File: config.mk
export PLATFORM = asap7
export DESIGN_NAME = sram_arbiter
export DESIGN_NICKNAME = d
export VERILOG_FILES = /design/src/rtl/sram_arbiter_pkg.sv /design/src/rtl/sram_arbiter_rr.sv /design/src/rtl/sram_arbiter.sv
export SDC_FILE = /design/constraint.sdc
export NUM_CORES = 1
export LEC_CHECK = 0
export ABC_AREA = 1
export BUFFER_PORTS_ARGS = -buffer_cell BUFx2_ASAP7_75t_R
export CORE_MARGIN = 3
export CORE_UTILIZATION = 50
export CORNER = TC
export CTS_CLUSTER_DIAMETER = 10
export DETAILED_ROUTE_END_ITERATION = 8
export GPL_TIMING_DRIVEN = 0
export PLACE_DENSITY_LB_ADDON = 0.05
export SYNTH_ARGS = -nofsm -noshare
export SYNTH_HDL_FRONTEND = slang
export SYNTH_SLANG_ARGS = --single-unit
File: constraint.sdc
# times in ps, capacitances in fF
create_clock -name clk -period 230 [get_ports clk]
set_input_delay 23 -clock clk [delete_from_list [all_inputs] [get_ports clk]]
set_output_delay 23 -clock clk [all_outputs]
set_load 3 [all_outputs]
File: src/rtl/sram_arbiter_pkg.sv
`default_nettype none
// ============================================================================
// Module   : sram_arbiter_pkg
// Purpose  : Shared widths, FSM state encoding and a saturating-increment
//            helper for the two-requester SRAM arbiter.
// Contents : ADDR_W, DATA_W, REQ_N, CNT_W, state_t, ST_* state constants,
//            sat_inc().
// Revision : 1.0 - initial release
// ============================================================================
package sram_arbiter_pkg;

  localparam int ADDR_W = 3;
  localparam int DATA_W = 8;
  localparam int REQ_N  = 2;
  localparam int CNT_W  = 16;

  typedef logic [1:0] state_t;

  localparam state_t ST_IDLE  = 2'd0;
  localparam state_t ST_ISSUE = 2'd1;
  localparam state_t ST_WAIT  = 2'd2;
  localparam state_t ST_RESP  = 2'd3;

  // Counter increment that sticks at all-ones instead of wrapping.
  function automatic logic [CNT_W-1:0] sat_inc(input logic [CNT_W-1:0] v);
    return (&v) ? v : v + 1'b1;
  endfunction

endpackage
`default_nettype wire

File: src/rtl/sram_arbiter_rr.sv
`default_nettype none
// ============================================================================
// Module   : sram_arbiter_rr
// Purpose  : Combinational two-way round-robin picker.
// Ports    : valid [REQ_N-1:0] in  - pending requests (bit N = requester N)
//            last             in  - 1: requester 1 was served last,
//                                    0: requester 0 was served last
//            grant [REQ_N-1:0] out - one-hot grant (zero when no valid)
// Revision : 1.0 - initial release
// ============================================================================
module sram_arbiter_rr
  import sram_arbiter_pkg::*;
(
  input  logic [REQ_N-1:0] valid,
  input  logic             last,
  output logic [REQ_N-1:0] grant
);

  // A lone requester always wins; on a contest the one not served last wins.
  always_comb begin
    grant    = '0;
    grant[0] = valid[0] & (~valid[1] | last);
    grant[1] = valid[1] & (~valid[0] | ~last);
  end

endmodule
`default_nettype wire

File: src/rtl/sram_arbiter.sv
`default_nettype none
// ============================================================================
// Module   : sram_arbiter
// Purpose  : Arbitrates two requesters onto a single-port SRAM with a
//            registered read output (one cycle read latency).
// Ports    : clk, rst (synchronous, active-low)
//            req{0,1}_valid/we/addr/wdata in, req{0,1}_ready out
//            rsp{0,1}_valid/rdata out
//            mem_write, mem_read, mem_addr, mem_wdata out; mem_rdata in
//            busy out (FSM not in IDLE)
//            grant_cnt0/1 out (only with SRAM_ARBITER_STATS_EN defined)
// Options  : SRAM_ARBITER_STATS_EN - adds saturating 16-bit grant counters.
// Revision : 1.0 - initial release
// ============================================================================
module sram_arbiter
  import sram_arbiter_pkg::*;
(
  input  logic              clk,
  input  logic              rst,
  input  logic              req0_valid,
  input  logic              req0_we,
  input  logic [ADDR_W-1:0] req0_addr,
  input  logic [DATA_W-1:0] req0_wdata,
  output logic              req0_ready,
  input  logic              req1_valid,
  input  logic              req1_we,
  input  logic [ADDR_W-1:0] req1_addr,
  input  logic [DATA_W-1:0] req1_wdata,
  output logic              req1_ready,
  output logic              rsp0_valid,
  output logic [DATA_W-1:0] rsp0_rdata,
  output logic              rsp1_valid,
  output logic [DATA_W-1:0] rsp1_rdata,
  output logic              mem_write,
  output logic              mem_read,
  output logic [ADDR_W-1:0] mem_addr,
  output logic [DATA_W-1:0] mem_wdata,
  input  logic [DATA_W-1:0] mem_rdata,
`ifdef SRAM_ARBITER_STATS_EN
  output logic [CNT_W-1:0]  grant_cnt0,
  output logic [CNT_W-1:0]  grant_cnt1,
`endif
  output logic              busy
);

  state_t            r_state;
  logic              r_owner;   // 0: requester 0, 1: requester 1
  logic              r_we;
  logic [ADDR_W-1:0] r_addr;
  logic [DATA_W-1:0] r_wdata;
  logic [DATA_W-1:0] r_rdata;
  logic              r_last;    // 1: requester 1 served last

  logic [REQ_N-1:0]  w_grant;
  logic              w_accept;

  sram_arbiter_rr u_rr (
    .valid ({req1_valid, req0_valid}),
    .last  (r_last),
    .grant (w_grant)
  );

  // Acceptance is only possible in IDLE and never while reset is asserted.
  assign w_accept = rst && (r_state == ST_IDLE) && (|w_grant);

  always_ff @(posedge clk) begin
    if (!rst) begin
      r_state <= ST_IDLE;
      r_owner <= 1'b0;
      r_we    <= 1'b0;
      r_addr  <= '0;
      r_wdata <= '0;
      r_rdata <= '0;
      r_last  <= 1'b1;
    end else begin
      case (r_state)
        ST_IDLE: begin
          if (w_accept) begin
            r_state <= ST_ISSUE;
            r_owner <= w_grant[1];
            r_we    <= w_grant[1] ? req1_we    : req0_we;
            r_addr  <= w_grant[1] ? req1_addr  : req0_addr;
            r_wdata <= w_grant[1] ? req1_wdata : req0_wdata;
            // Writes respond with zero data; reads overwrite this in WAIT.
            r_rdata <= '0;
            r_last  <= w_grant[1];
          end
        end
        ST_ISSUE: r_state <= r_we ? ST_RESP : ST_WAIT;
        ST_WAIT: begin
          // The SRAM registered its output on the ISSUE edge.
          r_rdata <= mem_rdata;
          r_state <= ST_RESP;
        end
        ST_RESP: r_state <= ST_IDLE;
        default: r_state <= ST_IDLE;
      endcase
    end
  end

  // All outputs are forced low while rst is held, including the cycle in
  // which reset is first sampled.
  assign req0_ready = w_accept & w_grant[0];
  assign req1_ready = w_accept & w_grant[1];
  assign busy       = rst && (r_state != ST_IDLE);
  assign mem_write  = rst && (r_state == ST_ISSUE) &&  r_we;
  assign mem_read   = rst && (r_state == ST_ISSUE) && !r_we;
  assign mem_addr   = rst ? r_addr  : '0;
  assign mem_wdata  = rst ? r_wdata : '0;
  assign rsp0_valid = rst && (r_state == ST_RESP) && !r_owner;
  assign rsp1_valid = rst && (r_state == ST_RESP) &&  r_owner;
  assign rsp0_rdata = rsp0_valid ? r_rdata : '0;
  assign rsp1_rdata = rsp1_valid ? r_rdata : '0;

`ifdef SRAM_ARBITER_STATS_EN
  logic [CNT_W-1:0] r_cnt0;
  logic [CNT_W-1:0] r_cnt1;

  always_ff @(posedge clk) begin
    if (!rst) begin
      r_cnt0 <= '0;
      r_cnt1 <= '0;
    end else begin
      if (req0_ready) r_cnt0 <= sat_inc(r_cnt0);
      if (req1_ready) r_cnt1 <= sat_inc(r_cnt1);
    end
  end

  assign grant_cnt0 = rst ? r_cnt0 : '0;
  assign grant_cnt1 = rst ? r_cnt1 : '0;
`endif

endmodule
`default_nettype wire

==> results.md, run 1 <==
Global route:
- Entering global routing, the biggest net connects 20 pins.
- The remaining global-route overflow is 0.
- The total routing usage reported by global routing is 4.16%.
- The global-route wire length before repair is 862 um.
- The via count of the first global-routing pass was 1764.

Synth:
- Summing the areas of all and, or, nand and nor instances in the mapped netlist gives 40.1% of the synthesized area.
- In this run, distinct cell masters in the synthesized netlist total 21.
- The number of warning messages in the yosys log is 1.
- The compound-cell area share of the yosys netlist is 18.3%.
- The netlist area before placement is 22.9 um^2.
- The dominant combinational cell family by area after synthesis is simple AND/OR/NAND/NOR gates.
- Averaged over all synthesized cells, the footprint is 0.117 um^2.
- The number of instances in the synthesized netlist is 196.
- The parity-gate share of the synthesized area counting xor and xnor cells is 0%.
- The synthesized netlist devotes 0% of its cell area to adder and majority cells.
- The sequential area share after synthesis is 30.6%.
- The number of nets in the synthesized netlist is 232.
- In this run, synthesis produced a sequential element count of 24.

Setup path:
- The kind of cell adding the most delay to the critical path is buffers and inverters.
- The element type at the critical path end is an output pin.
- The start-to-end type of the worst setup path is reg -> out.
- STA classifies the critical path startpoint as a flip-flop.
- The reg2reg setup slack is -5 ps.
- The capture point of the worst reg-to-reg path is r_addr[0]$_SDFFE_PN0P_.
- The maximum fanout along the worst path is 4.
- The critical path's slowest cell is DFFHQNx1_ASAP7_75t_R.
- The critical path goes through INVx1 > NAND2x1 > OR3x1 > BUFx3 > NOR2x1 > BUFx3.
- The sum of buffers and inverters on the critical path is 3.
- For this run, the slowest stage of the critical path takes 60 ps.
- Data on the critical path arrives at its endpoint at 239 ps.
- The endpoint required time on the critical path is 207 ps.
- Counting cells, the worst reg-to-reg path comes to 9.
- The critical path crosses 6 cells after its start point.
- The startpoint of the most critical register-to-register path is r_state[1]$_SDFFE_PN0P_.
- The most frequent cell on the critical path is BUFx3_ASAP7_75t_R.

Clock tree:
- The clock latency at the later pin of the worst-skew pair is 48 ps.
- Clock-pin slew was measured on the worst setup and hold paths at 39 ps.
- The number of buffers between clock root and the deepest sink is 2.
- The CTS root buffer is BUFx2_ASAP7_75t_R.
- The total CTS buffers is 3.
- The clock net sink count is 24.
- The clock tree from TritonCTS is done.
- The number of H-tree levels is 1.

Detailed routing:
- Across all layers, the routed design uses 1791 vias.
- The length of routed wiring on M2 is 190 um.
- The via density per instance is 5.39.
- Wire segments on M4 add up to 108 um in the final route.
- The number of DRC violations after detailed routing is 0.
- The remaining antenna violation count is 0.
- After detailed routing, the average wire length per cell comes to 1.76 um.
- The first TritonRoute pass finished after 3 iterations.
- The detailed-routed wire length on M3 is 232 um.
- After the first detailed-routing iteration, the DRC count stood at 31.
- After detailed routing, the total wire length is 584 um.

Timing:
- The count of final max-slew check failures is 0.
- The worst hold slack after final layout is 1.60 ps.
- The clock arrives with 3.35 ps of skew.
- Setup violations remaining at the end of the flow were counted as 30.
- For this run, the top clock speed supported by timing is 3820 MHz.
- The final hold violation count is 0.
- The final critical path time including I/O delays and setup is 262 ps.
- The ratio of final minimum period to clock period is 114%.
- In this run the tightest slew margin relative to its limit is 68.0%.
- The post-route worst setup slack is -31.6 ps.
- Setup repair after global routing could not meet its margin everywhere.
- The worst-margin pin slew is 103 ps.

Outcome:
- The flow ran to the end, but the final reports show violations.
- The final reports fail on setup timing.

Worst hold path:
- Along the worst hold path, the cell count comes to 4.
- The worst hold path class is in -> reg.
- The critical hold path startpoint is mem_rdata[2].
- The worst hold path terminates at r_rdata[2]$_SDFFE_PN0P_.

Floorplan:
- The die height is 12.8 um.
- The I/O pin count is 70.
- The initial standard-cell utilization of the core is 52.8%.
- The floorplan core area is 43.4 um^2.
- The number of placement rows is 24.
- The die width is 12.8 um.
- The floorplan step defined a die boundary enclosing 163 um^2.

Place:
- The placed cell count is 312.
- The placed wire-length estimate after detailed placement is 481 um.
- Routability-driven placement finished with a final weighted congestion of 0.491.
- OpenSTA, run right after detailed placement, puts the worst setup slack at 1.46 ps.
- The count of buffers added on input and output ports is 68.

Cells and area:
- Cells with a size suffix above 1 make up 48.6% of the layout.
- The number of inserted diodes is 0.
- The final cell count without fillers is 332.
- The final core area utilization is 75.2%.
- The area added between synthesis and finish is 42.5%.
- The net count of the finished layout is 322.

Pwr:
- The cell leakage power is 33.4 nW.
- The total power density per cell area is 10500 nW/um^2.
- Across the VDD grid, the largest voltage drop is 0.00331 V.
- The reported net switching power is 0.119 mW.
- The internal portion of the total power is 0.222 mW.
- Of the total power, the clock network draws 14.4%.
- Sequential cells burn 44.1% of the power.
- The switching power share of the total is 34.9%.
- Of the total power, combinational logic draws 41.5%.

Run:
- The max-cap violation count is 0.
==> layer usage <==
layer,vias to the layer above,share of wire (%),GRT usage (%)
M5,2,8.9,2.29
M7,-,0,0
M2,866,33,7.58
M4,41,18,4.20
M1,778,-,-
M6,0,0,0
M3,104,40,6.72
==> layout by cell type, fill, tap and decap left out, drive strengths merged <==
cell / instances
INV: 28
AND4: 2
BUF: 98
OA21: 1
OA211: 1
NOR2: 23
AOI21: 10
AND3: 1
NAND2: 41
OAI21: 24
OR3: 9
DFFHQN: 24
AND2: 21
NOR3: 1
==> kinds of logic (layout without fill, tap and decap cells) <==
logic type / count (synthesis) / in the layout
buffers and inverters: 39 / 126
flip-flops: 24 / 24
AO/OA/AOI/OAI: 36 / 36
AND/OR/NAND/NOR: 97 / 98
==> worst max path at each step <==
stage / from / endpoint
6_report: r_state[1]$_SDFFE_PN0P_ / rsp0_rdata[4]
4_1_cts: r_state[0]$_SDFFE_PN0P_ / rsp1_rdata[0]
5_1_grt: r_state[1]$_SDFFE_PN0P_ / rsp0_rdata[6]
3_5_place_dp: r_state[1]$_SDFFE_PN0P_ / rsp0_rdata[1]
3_3_place_gp: r_state[1]$_SDFFE_PN0P_ / rsp0_rdata[5]
2_1_floorplan: r_state[1]$_SDFFE_PN0P_ / rsp0_valid
==> cells in the mapped netlist <==
cell type	count	area (um^2)
BUFx4f_ASAP7_75t_R	2	0.233
AND4x1_ASAP7_75t_R	2	0.204
AND2x2_ASAP7_75t_R	21	1.84
OAI21x1_ASAP7_75t_R	24	2.80
INVx4_ASAP7_75t_R	1	0.0875
NAND2x2_ASAP7_75t_R	9	1.31
NOR2x2_ASAP7_75t_R	1	0.146
NOR3x1_ASAP7_75t_R	1	0.160
OR3x1_ASAP7_75t_R	9	0.787
BUFx6f_ASAP7_75t_R	2	0.292
BUFx3_ASAP7_75t_R	3	0.262
DFFHQNx1_ASAP7_75t_R	24	7.00
NAND2x1_ASAP7_75t_R	32	2.80
OA21x2_ASAP7_75t_R	1	0.102
INVx1_ASAP7_75t_R	27	1.18
AOI21x1_ASAP7_75t_R	10	1.17
BUFx12f_ASAP7_75t_R	1	0.262
NOR2x1_ASAP7_75t_R	21	1.84
OA211x2_ASAP7_75t_R	1	0.117
AND3x1_ASAP7_75t_R	1	0.0875
BUFx2_ASAP7_75t_R	3	0.219
==> state kept, by name, summed over array words and instances (netlist names) <==
signal / flops
r_state: 2
r_we: 1
r_wdata: 8
r_owner: 1
r_addr: 3
r_last: 1
r_rdata: 8
==> worst min-delay path: stages <==
cell	delay, ps
BUFx2_ASAP7_75t_R	15
INVx1_ASAP7_75t_R	7
OR3x1_ASAP7_75t_R	15
AOI21x1_ASAP7_75t_R	9
==> repair_timing <==
action                                  in CTS  in global routing
endpoints found under the setup margin      22                 31
pin swaps                                    3                 12
hold buffers                                 2                  0
gates resized for setup                     17                 32
endpoints found under the hold margin        4                  0
cloned                                       0                  3
setup buffers                                6                  8
==> layout make-up <==
class	count	area, um^2
multi-input combinational	134	13.7
fill	246	10.8
timing repair buffer	85	7.71
sequential	24	7.00
tap	48	1.40
inverter	28	1.28
buffer	10	1.27
clock buffer	3	0.219
==> power by group through the flow <==
| stage | clock network (mW) | logic [mW] | registers, mW |
|---|---|---|---|
| final | 0.0492 | 0.142 | 0.151 |
| after global routing | 0.0526 | 0.149 | 0.151 |
| after CTS | 0.0497 | 0.128 | 0.151 |
| after detailed placement | 0 | 0.119 | 0.158 |
| after global placement | 0 | 0.119 | 0.157 |
| after floorplan | 0 | 0.0927 | 0.157 |
==> per-stage QoR <==
step / power, mW / area [um^2] / TNS (ps)
6_report: 0.342 / 32.6 / -567
5_1_grt: 0.353 / 32.6 / -909
4_1_cts: 0.329 / 30.4 / -551
3_3_place_gp: 0.276 / 29.2 / 0
3_5_place_dp: 0.277 / 29.2 / 0
2_1_floorplan: 0.250 / 22.9 / 0
No activity file was read; power rests on OpenSTA's default activity.
==> inputs of run 2 (changes only) <==
--- a/config.mk
+++ b/config.mk
@@ -13,7 +13,7 @@
 export CTS_CLUSTER_DIAMETER = 10
 export DETAILED_ROUTE_END_ITERATION = 8
 export GPL_TIMING_DRIVEN = 0
-export PLACE_DENSITY_LB_ADDON = 0.05
+export PLACE_DENSITY_LB_ADDON = 0.3
 export SYNTH_ARGS = -nofsm -noshare
 export SYNTH_HDL_FRONTEND = slang
 export SYNTH_SLANG_ARGS = --single-unit
==> results.md, run 2 (synthesis results as in run 1) <==
Outcome:
- The run finished, with violations left.
- The final reports fail on setup timing.

Floorplan:
- The number of placement rows came to 24 (unchanged).
- The die width was 12.8 um (unchanged).
- The area of the die is 163 um^2 (unchanged).
- The I/O pin count was 70 (unchanged).
- The floorplan core area came to 43.4 um^2 (unchanged).
- The initial standard-cell utilization of the core is 52.8% (unchanged).
- The die height is 12.8 um (unchanged).

Detailed routing:
- The length of routed wiring on M2 was 193 um (+1.6%).
- The via density per instance is 5.29 (-1.9%).
- The total vias in the final route came to 1789 (-0.11%).
- The number of DRC violations after detailed routing was 0 (unchanged).
- The detailed router's first-iteration violation count was 20 (-35%).
- The remaining antenna violation count came to 0 (unchanged).
- The total length of routed wires was 601 um (+2.9%).
- The routed wire length on M4 is 122 um (+13%).
- The detailed-routed wire length on M3 is 242 um (+4.3%).
- The first-pass iteration count of the detailed router was 3 (unchanged).
- The mean routed wirelength per cell is 1.78 um (+1.1%).

Clock tree:
- The register clock-pin slew on the reported worst setup and hold paths is 42 ps (+3 ps).
- The clock net sink count came to 24 (unchanged).
- The number of buffers between clock root and the deepest sink was 2 (unchanged).
- The tree is rooted in a BUFx2_ASAP7_75t_R.
- The total CTS buffers is 3 (unchanged).
- The number of H-tree levels is 1 (unchanged).
- TritonCTS built the clock tree.
- The clock latency at the later pin of the worst-skew pair is 50 ps (+2 ps).

Global route:
- The global routing usage on M4 is 5.05% (+0.85 points).
- The M3 global-route usage is 7.13% (+0.40 points).
- The total routing usage reported by global routing is 4.33% (+0.17 points).
- The maximum number of pins on one net before global-route repair came to 20 (unchanged).
- The remaining global-route overflow was 0 (unchanged).
- The M2 global-route usage is 7.55% (-0.029 points).
- The layer with the highest usage is M2.
- The global-route wire length before repair came to 891 um (+3.4%).
- The via count of the first global-routing pass is 1715 (-2.8%).

Timing:
- The count of final max-slew check failures was 0 (unchanged).
- The top achievable clock speed is 3840 MHz (+0.53%).
- The final hold violation count is 0 (unchanged).
- The worst-margin pin slew came to 97.8 ps (-4.76 ps).
- The post-route worst setup slack came to -30.2 ps (+1.37 ps).
- The normalized max-slew margin is 69.5% (+1.5 points).
- The clock tree skew after final layout is 4.32 ps (+0.973 ps).
- The final critical path time including I/O delays and setup was 260 ps (-1.37 ps).
- Setup repair after global routing could not meet its margin everywhere.
- The worst hold slack after final layout is 0.174 ps (-1.43 ps).
- The count of final setup violators was 32 (+6.7%).
- The ratio of final minimum period to clock period is 113% (-0.60 points).

Setup path:
- STA classifies the critical path startpoint as a flip-flop.
- The critical path in this run is classified as reg -> out.
- The sum of buffers and inverters on the critical path came to 3 (unchanged).
- The maximum fanout along the worst path is 9 (+5).
- The longest individual stage delay on the worst path is 66 ps (+6 ps).
- In this design, the largest share of critical-path delay is due to flip-flops.
- STA classifies the critical path endpoint as an output pin.
- The arrival time of data at the critical path endpoint was 237 ps (about the same).
- The critical path goes through INVx2 > NAND2x2 > OR3x1 > BUFx6f > NOR2x1 > BUFx3.
- On the critical path, the stage with the largest delay is an instance of DFFHQNx1_ASAP7_75t_R.
- The endpoint required time on the critical path is 207 ps (about the same).

Pwr:
- The worst supply voltage drop on vdd is 0.00339 V (+2.3%).
- The total power density per cell area is 10600 nW/um^2 (+0.90%).
- The cell leakage power is 34.4 nW (+2.9%).

Cells and area:
- The net count of the finished layout is 327 (+1.6%).
- The number of fill cells in the layout is 223 (-9.3%).
- The storage element area is 7.00 um^2 (unchanged).
- The area added between synthesis and finish is 45.9%.
- The area occupied by multi-input gates is 14.2 um^2 (+3.4%).
- The fraction of layout cells with a size suffix above 1 is 50.3% (+1.8 points).
- In the layout the commonest cells are 60 x BUFx2_ASAP7_75t_R, 28 x NAND2x1_ASAP7_75t_R, 25 x INVx1_ASAP7_75t_R.
- The largest registers in the layout are r_rdata (8), r_wdata (8), r_addr (3).
- The number of inserted diodes is 0 (unchanged).
- The library cell used most frequently in the layout, excluding fill and tap cells, is BUFx2_ASAP7_75t_R.

Place:
- The setup slack after placement is 1.63 ps (+0.167 ps).
- The placed wire-length estimate after detailed placement is 488 um (+1.6%).
- The routability congestion estimate from global placement came to 0.494 (+0.47%).
- The number of buffer cells added on primary ports came to 68 (unchanged).

Run:
- The max-cap violation count is 0 (unchanged).

Worst hold path:
- The worst hold path class is in -> reg.
[run 2: cell count changes in the layout (fill, tap and decap cells not counted)]
cell / before / now
BUFx5_ASAP7_75t_R: 0 / 1
AND2x4_ASAP7_75t_R: 0 / 7
BUFx6f_ASAP7_75t_R: 20 / 17
BUFx4f_ASAP7_75t_R: 2 / 3
INVx1_ASAP7_75t_R: 26 / 25
INVx2_ASAP7_75t_R: 1 / 2
NAND2x1_ASAP7_75t_R: 30 / 28
AND2x2_ASAP7_75t_R: 21 / 14
NOR2x2_ASAP7_75t_R: 4 / 3
BUFx2_ASAP7_75t_R: 53 / 60
NOR2x1_ASAP7_75t_R: 19 / 20
NAND2x2_ASAP7_75t_R: 11 / 13
[run 2: worst paths after layout]
check,from,cells after the start,end,slack (ps)
worst max register to register,r_state[0]$_SDFFE_PN0P_,8,r_wdata[3]$_SDFFE_PN0P_,-7
worst min-delay path,mem_rdata[7],4,r_rdata[7]$_SDFFE_PN0P_,0.2
worst min register to register,r_last$_SDFFE_PN1P_,1,r_last$_SDFFE_PN1P_,57
worst max-delay path,r_state[0]$_SDFFE_PN0P_,6,rsp0_rdata[3],-30
[run 2: routing by layer]
metal | part of all wire (%) | vias up
M2 | 32 | 875
M3 | 40 | 98
M7 | 0 | -
M6 | 0 | 0
M1 | - | 789
M4 | 20 | 27
M5 | 7.2 | 0
[run 2: cell type report]
| class | instances | area share, % |
|---|---|---|
| tap | 48 | 4.19 |
| timing repair buffer | 90 | 23.6 |
| clock buffer | 4 | 1.00 |
| sequential | 24 | 21.0 |
| buffer | 10 | 3.88 |
| inverter | 28 | 3.88 |
| multi-input combinational | 134 | 42.5 |
[run 2: worst register-to-register path: cells and delay by family, from the launching register on]
kind / cells / stage delay [ps]
simple gates: 4 / 68
flops: 1 / 66
compound gates: 1 / 8
buf+inv: 3 / 80
[run 2: metrics by stage]
step                area (um^2)  cells  TNS [ps]  util (%)  power, mW
floorplan                  22.9    196         0         -      0.250
detailed placement         29.2    312         0      67.4      0.276
finish                     33.4    338      -576      77.0      0.353
CTS                        31.9    330      -464      73.6      0.342
global placement           29.2    312         0      67.4      0.275
global route               33.4    338      -849      77.0      0.365
[run 2: what timing repair did]
| item | 4_1_cts | 5_1_grt |
|---|---|---|
| endpoints found under the setup margin | 22 | 26 |
| gates cloned | 1 | 1 |
| gates resized for setup | 41 | 15 |
| pin swaps | 4 | 3 |
| setup buffers | 6 | 6 |
| endpoints found under the hold margin | 8 | 1 |
| hold buffers | 8 | 1 |
[run 2: power breakdown]
group / switching, mW / total [mW] / internal, mW / leakage (nW)
Clock: 0.0381 / 0.0595 / 0.0215 / 0.341
Combinational: 0.0780 / 0.142 / 0.0643 / 28.7
Sequential: 0.00753 / 0.151 / 0.144 / 5.37
==> inputs of run 3 (changes only) <==
--- a/config.mk
+++ b/config.mk
@@ -13,7 +13,9 @@
 export CTS_CLUSTER_DIAMETER = 10
 export DETAILED_ROUTE_END_ITERATION = 8
 export GPL_TIMING_DRIVEN = 0
+export HOLD_SLACK_MARGIN = 5.0
 export PLACE_DENSITY_LB_ADDON = 0.3
+export REMOVE_ABC_BUFFERS = 1
 export SYNTH_ARGS = -nofsm -noshare
 export SYNTH_HDL_FRONTEND = slang
 export SYNTH_SLANG_ARGS = --single-unit
==> results.md, run 3 (synthesis results as in run 1) <==
Outcome:
- The flow ran to the end, but the final reports show violations.
- The checks that failed: setup timing.

Timing:
- The final critical path time including I/O delays and setup was 274 ps (+13.5 ps).
- The worst-margin pin slew is 142 ps (+44.2 ps).
- The count of final max-slew check failures is 0 (unchanged).
- The post-route worst setup slack is -43.7 ps (-13.5 ps).
- The top achievable clock speed is 3650 MHz (-4.9%).
- Setup repair after global routing could not meet its margin everywhere.
- The normalized max-slew margin was 55.6% (-14 points).
- The ratio of final minimum period to clock period is 119% (+5.9 points).
- The count of final setup violators is 31 (-3.1%).
- The clock tree skew after final layout is 3.91 ps (-0.417 ps).
- The final hold violation count is 0 (unchanged).

Pwr:
- The design internal power is 0.224 mW (-2.3%).
- The switching power share of the total came to 35.6% (+0.55 points).
- The worst supply voltage drop on vdd came to 0.00278 V (-18%).
- The proportion of power drawn by the clock network is 14.0% (-2.9 points).
- The reported net switching power is 0.124 mW (+0.11%).
- The cell leakage power is 34.5 nW (+0.47%).
- The register share of total power came to 43.8% (+1.0 points).
- The total power density per cell area is 10400 nW/um^2 (-2.0%).
- The combinational cell fraction of total power was 42.1% (+1.8 points).

Cells and area:
- The net count of the finished layout was 332 (+1.5%).
- The area occupied by multi-input gates came to 14.3 um^2 (+1.0%).
- The fraction of layout cells with a size suffix above 1 is 52.0% (+1.7 points).
- The largest registers in the layout are r_rdata (8), r_wdata (8), r_addr (3).
- The number of fill cells in the layout is 223 (unchanged).
- The storage element area is 7.01 um^2 (+0.21%).
- From synthesis to final layout, the design area changed by 46.7%.
- The number of inserted diodes is 0 (unchanged).
- The final core area utilization is 77.4% (+0.40 points).
- The most common library cell in the layout ignoring fill and taps is BUFx2_ASAP7_75t_R.
- In the layout the commonest cells are 60 x BUFx2_ASAP7_75t_R, 28 x NAND2x1_ASAP7_75t_R, 26 x BUFx3_ASAP7_75t_R.

Place:
- The setup slack after placement is -95.7 ps (-97.4 ps).
- The placed wire-length estimate after detailed placement was 456 um (-6.7%).
- The number of buffer cells added on primary ports was 69 (+1.5%).
- The routability congestion estimate from global placement is 0.500 (+1.3%).

Setup path:
- The reg2reg setup slack came to -8 ps (about the same).
- The endpoint required time on the critical path is 207 ps (about the same).
- The start-to-end type of the worst setup path is reg -> out.
- The capture point of the worst reg-to-reg path is r_addr[2]$_SDFFE_PN0P_.
- The number of cells on the worst reg-to-reg path is 8 (unchanged).
- The arrival time of data at the critical path endpoint is 251 ps (+13 ps).
- The element type at the critical path end is an output pin.
- The maximum fanout along the worst path is 5 (-4).
- The sort of element at the start of the critical path is a flip-flop.
- The startpoint of the most critical register-to-register path is r_state[0]$_SDFFE_PN0P_.

Clock tree:
- The CTS root buffer is BUFx2_ASAP7_75t_R.
- TritonCTS built the clock tree.
- The number of buffers between clock root and the deepest sink was 2 (unchanged).
- The total CTS buffers is 3 (unchanged).
- The clock latency at the later pin of the worst-skew pair came to 48 ps (-2 ps).
- The register clock-pin slew on the reported worst setup and hold paths was 38 ps (-4 ps).
- The number of H-tree levels came to 1 (unchanged).
- The clock net sink count is 24 (unchanged).

Worst hold path:
- The path with the worst hold slack has its endpoint at r_wdata[2]$_SDFFE_PN0P_.
- The worst hold path begins at req1_wdata[2].
- The worst hold path belongs to the class in -> reg.
- The number of cells traversed by the worst hold path is 4 (unchanged).

Floorplan:
- The number of placement rows is 24 (unchanged).
- The die height was 12.8 um (unchanged).
- The area of the die is 163 um^2 (unchanged).
- The I/O pin count is 70 (unchanged).
- The floorplan core area came to 43.4 um^2 (unchanged).
- The initial standard-cell utilization of the core is 52.8% (unchanged).
- The die width came to 12.8 um (unchanged).

Global route:
- The global-route wire length before repair is 956 um (+7.3%).
- The total routing usage reported by global routing is 4.59% (+0.26 points).
- The via count of the first global-routing pass is 1906 (+11%).
- The remaining global-route overflow is 0 (unchanged).
- The maximum number of pins on one net before global-route repair is 25 (+25%).

Detailed routing:
- The routed wire length on M4 is 103 um (-16%).
- The detailed-routed wire length on M3 was 274 um (+13%).
- The mean routed wirelength per cell is 1.87 um (+5.1%).
- The number of DRC violations after detailed routing is 0 (unchanged).
- The length of routed wiring on M2 came to 209 um (+8.3%).
- The total vias in the final route is 1932 (+8.0%).
- The total length of routed wires is 639 um (+6.3%).
- The via density per instance is 5.65 (+6.7%).
- The remaining antenna violation count is 0 (unchanged).
- The detailed router's first-iteration violation count came to 28 (+40%).
- The first-pass iteration count of the detailed router was 3 (unchanged).

Run:
- The max-cap violation count was 0 (unchanged).
[run 3: cell types whose count changed in the layout (fill, tap and decap cells not counted), moves of 2 or more]
cell,change
AND2x2_ASAP7_75t_R,+2
AND2x4_ASAP7_75t_R,-2
BUFx3_ASAP7_75t_R,+4
BUFx4f_ASAP7_75t_R,-3
BUFx6f_ASAP7_75t_R,+2
OR3x2_ASAP7_75t_R,+2
[run 3: how the worst max path moves through the flow]
stage	cells after the start	start	slack (ps)	end
floorplan	4	r_state[0]$_SDFFE_PN0P_	-60	rsp0_valid
global placement	5	r_state[0]$_SDFFE_PN0P_	-94	rsp0_rdata[2]
detailed placement	5	r_state[0]$_SDFFE_PN0P_	-96	rsp0_valid
CTS	5	r_state[1]$_SDFFE_PN0P_	-43	rsp0_rdata[6]
global route	6	r_state[0]$_SDFFE_PN0P_	-54	rsp0_rdata[2]
finish	5	r_state[1]$_SDFFE_PN0P_	-44	rsp0_rdata[2]
[run 3: area by class of cell]
cell class / instances / share of cell area (%)
Timing Repair Buffer: 102 / 27.4
Tap cell: 48 / 4.17
Sequential cell: 24 / 20.9
Inverter: 28 / 3.99
Multi-Input combinational cell: 136 / 42.7
Clock buffer: 3 / 0.651
Timing Repair inverter: 1 / 0.174
[run 3: layer usage]
| metal | share of wire [%] | track usage (%) |
|---|---|---|
| M2 | 33 | 8.18 |
| M3 | 43 | 8.19 |
| M4 | 16 | 4.18 |
| M5 | 8.0 | 2.16 |
| M6 | 0 | 0 |
| M7 | 0 | 0 |
[run 3: power groups by stage]
stage	Combinational [mW]	Clock, mW	Sequential (mW)
floorplan	0.0808	0	0.158
global placement	0.106	0	0.159
detailed placement	0.107	0	0.159
CTS	0.137	0.0491	0.152
global route	0.154	0.0533	0.153
finish	0.147	0.0489	0.152
[run 3: what timing repair did]
item	CTS	global route
hold endpoints to repair	10	0
pin swaps	11	12
gates resized for setup	40	24
endpoints found under the setup margin	46	36
hold buffers	11	0
setup buffers	14	10
cloned	4	0
[run 3: through the flow]
stage | instance area [um^2] | hold WS, ps | cells | TNS, ps | power (mW)
after detailed placement | 28.1 | 50.8 | 302 | -2462 | 0.267
after global routing | 33.6 | 5.23 | 342 | -1250 | 0.360
after global placement | 28.1 | 50.9 | 302 | -2419 | 0.266
final | 33.6 | 6.99 | 342 | -895 | 0.348
after CTS | 32.0 | 6.89 | 334 | -755 | 0.338
after floorplan | 21.6 | 25.6 | 185 | -1404 | 0.239
[run 3: critical path: stages, from the launching register on]
cell and delay, ps:
DFFHQNx2_ASAP7_75t_R 80, INVx2_ASAP7_75t_R 19, NAND2x2_ASAP7_75t_R 15, OR3x2_ASAP7_75t_R 47, NOR2x1_ASAP7_75t_R 16, BUFx3_ASAP7_75t_R 23
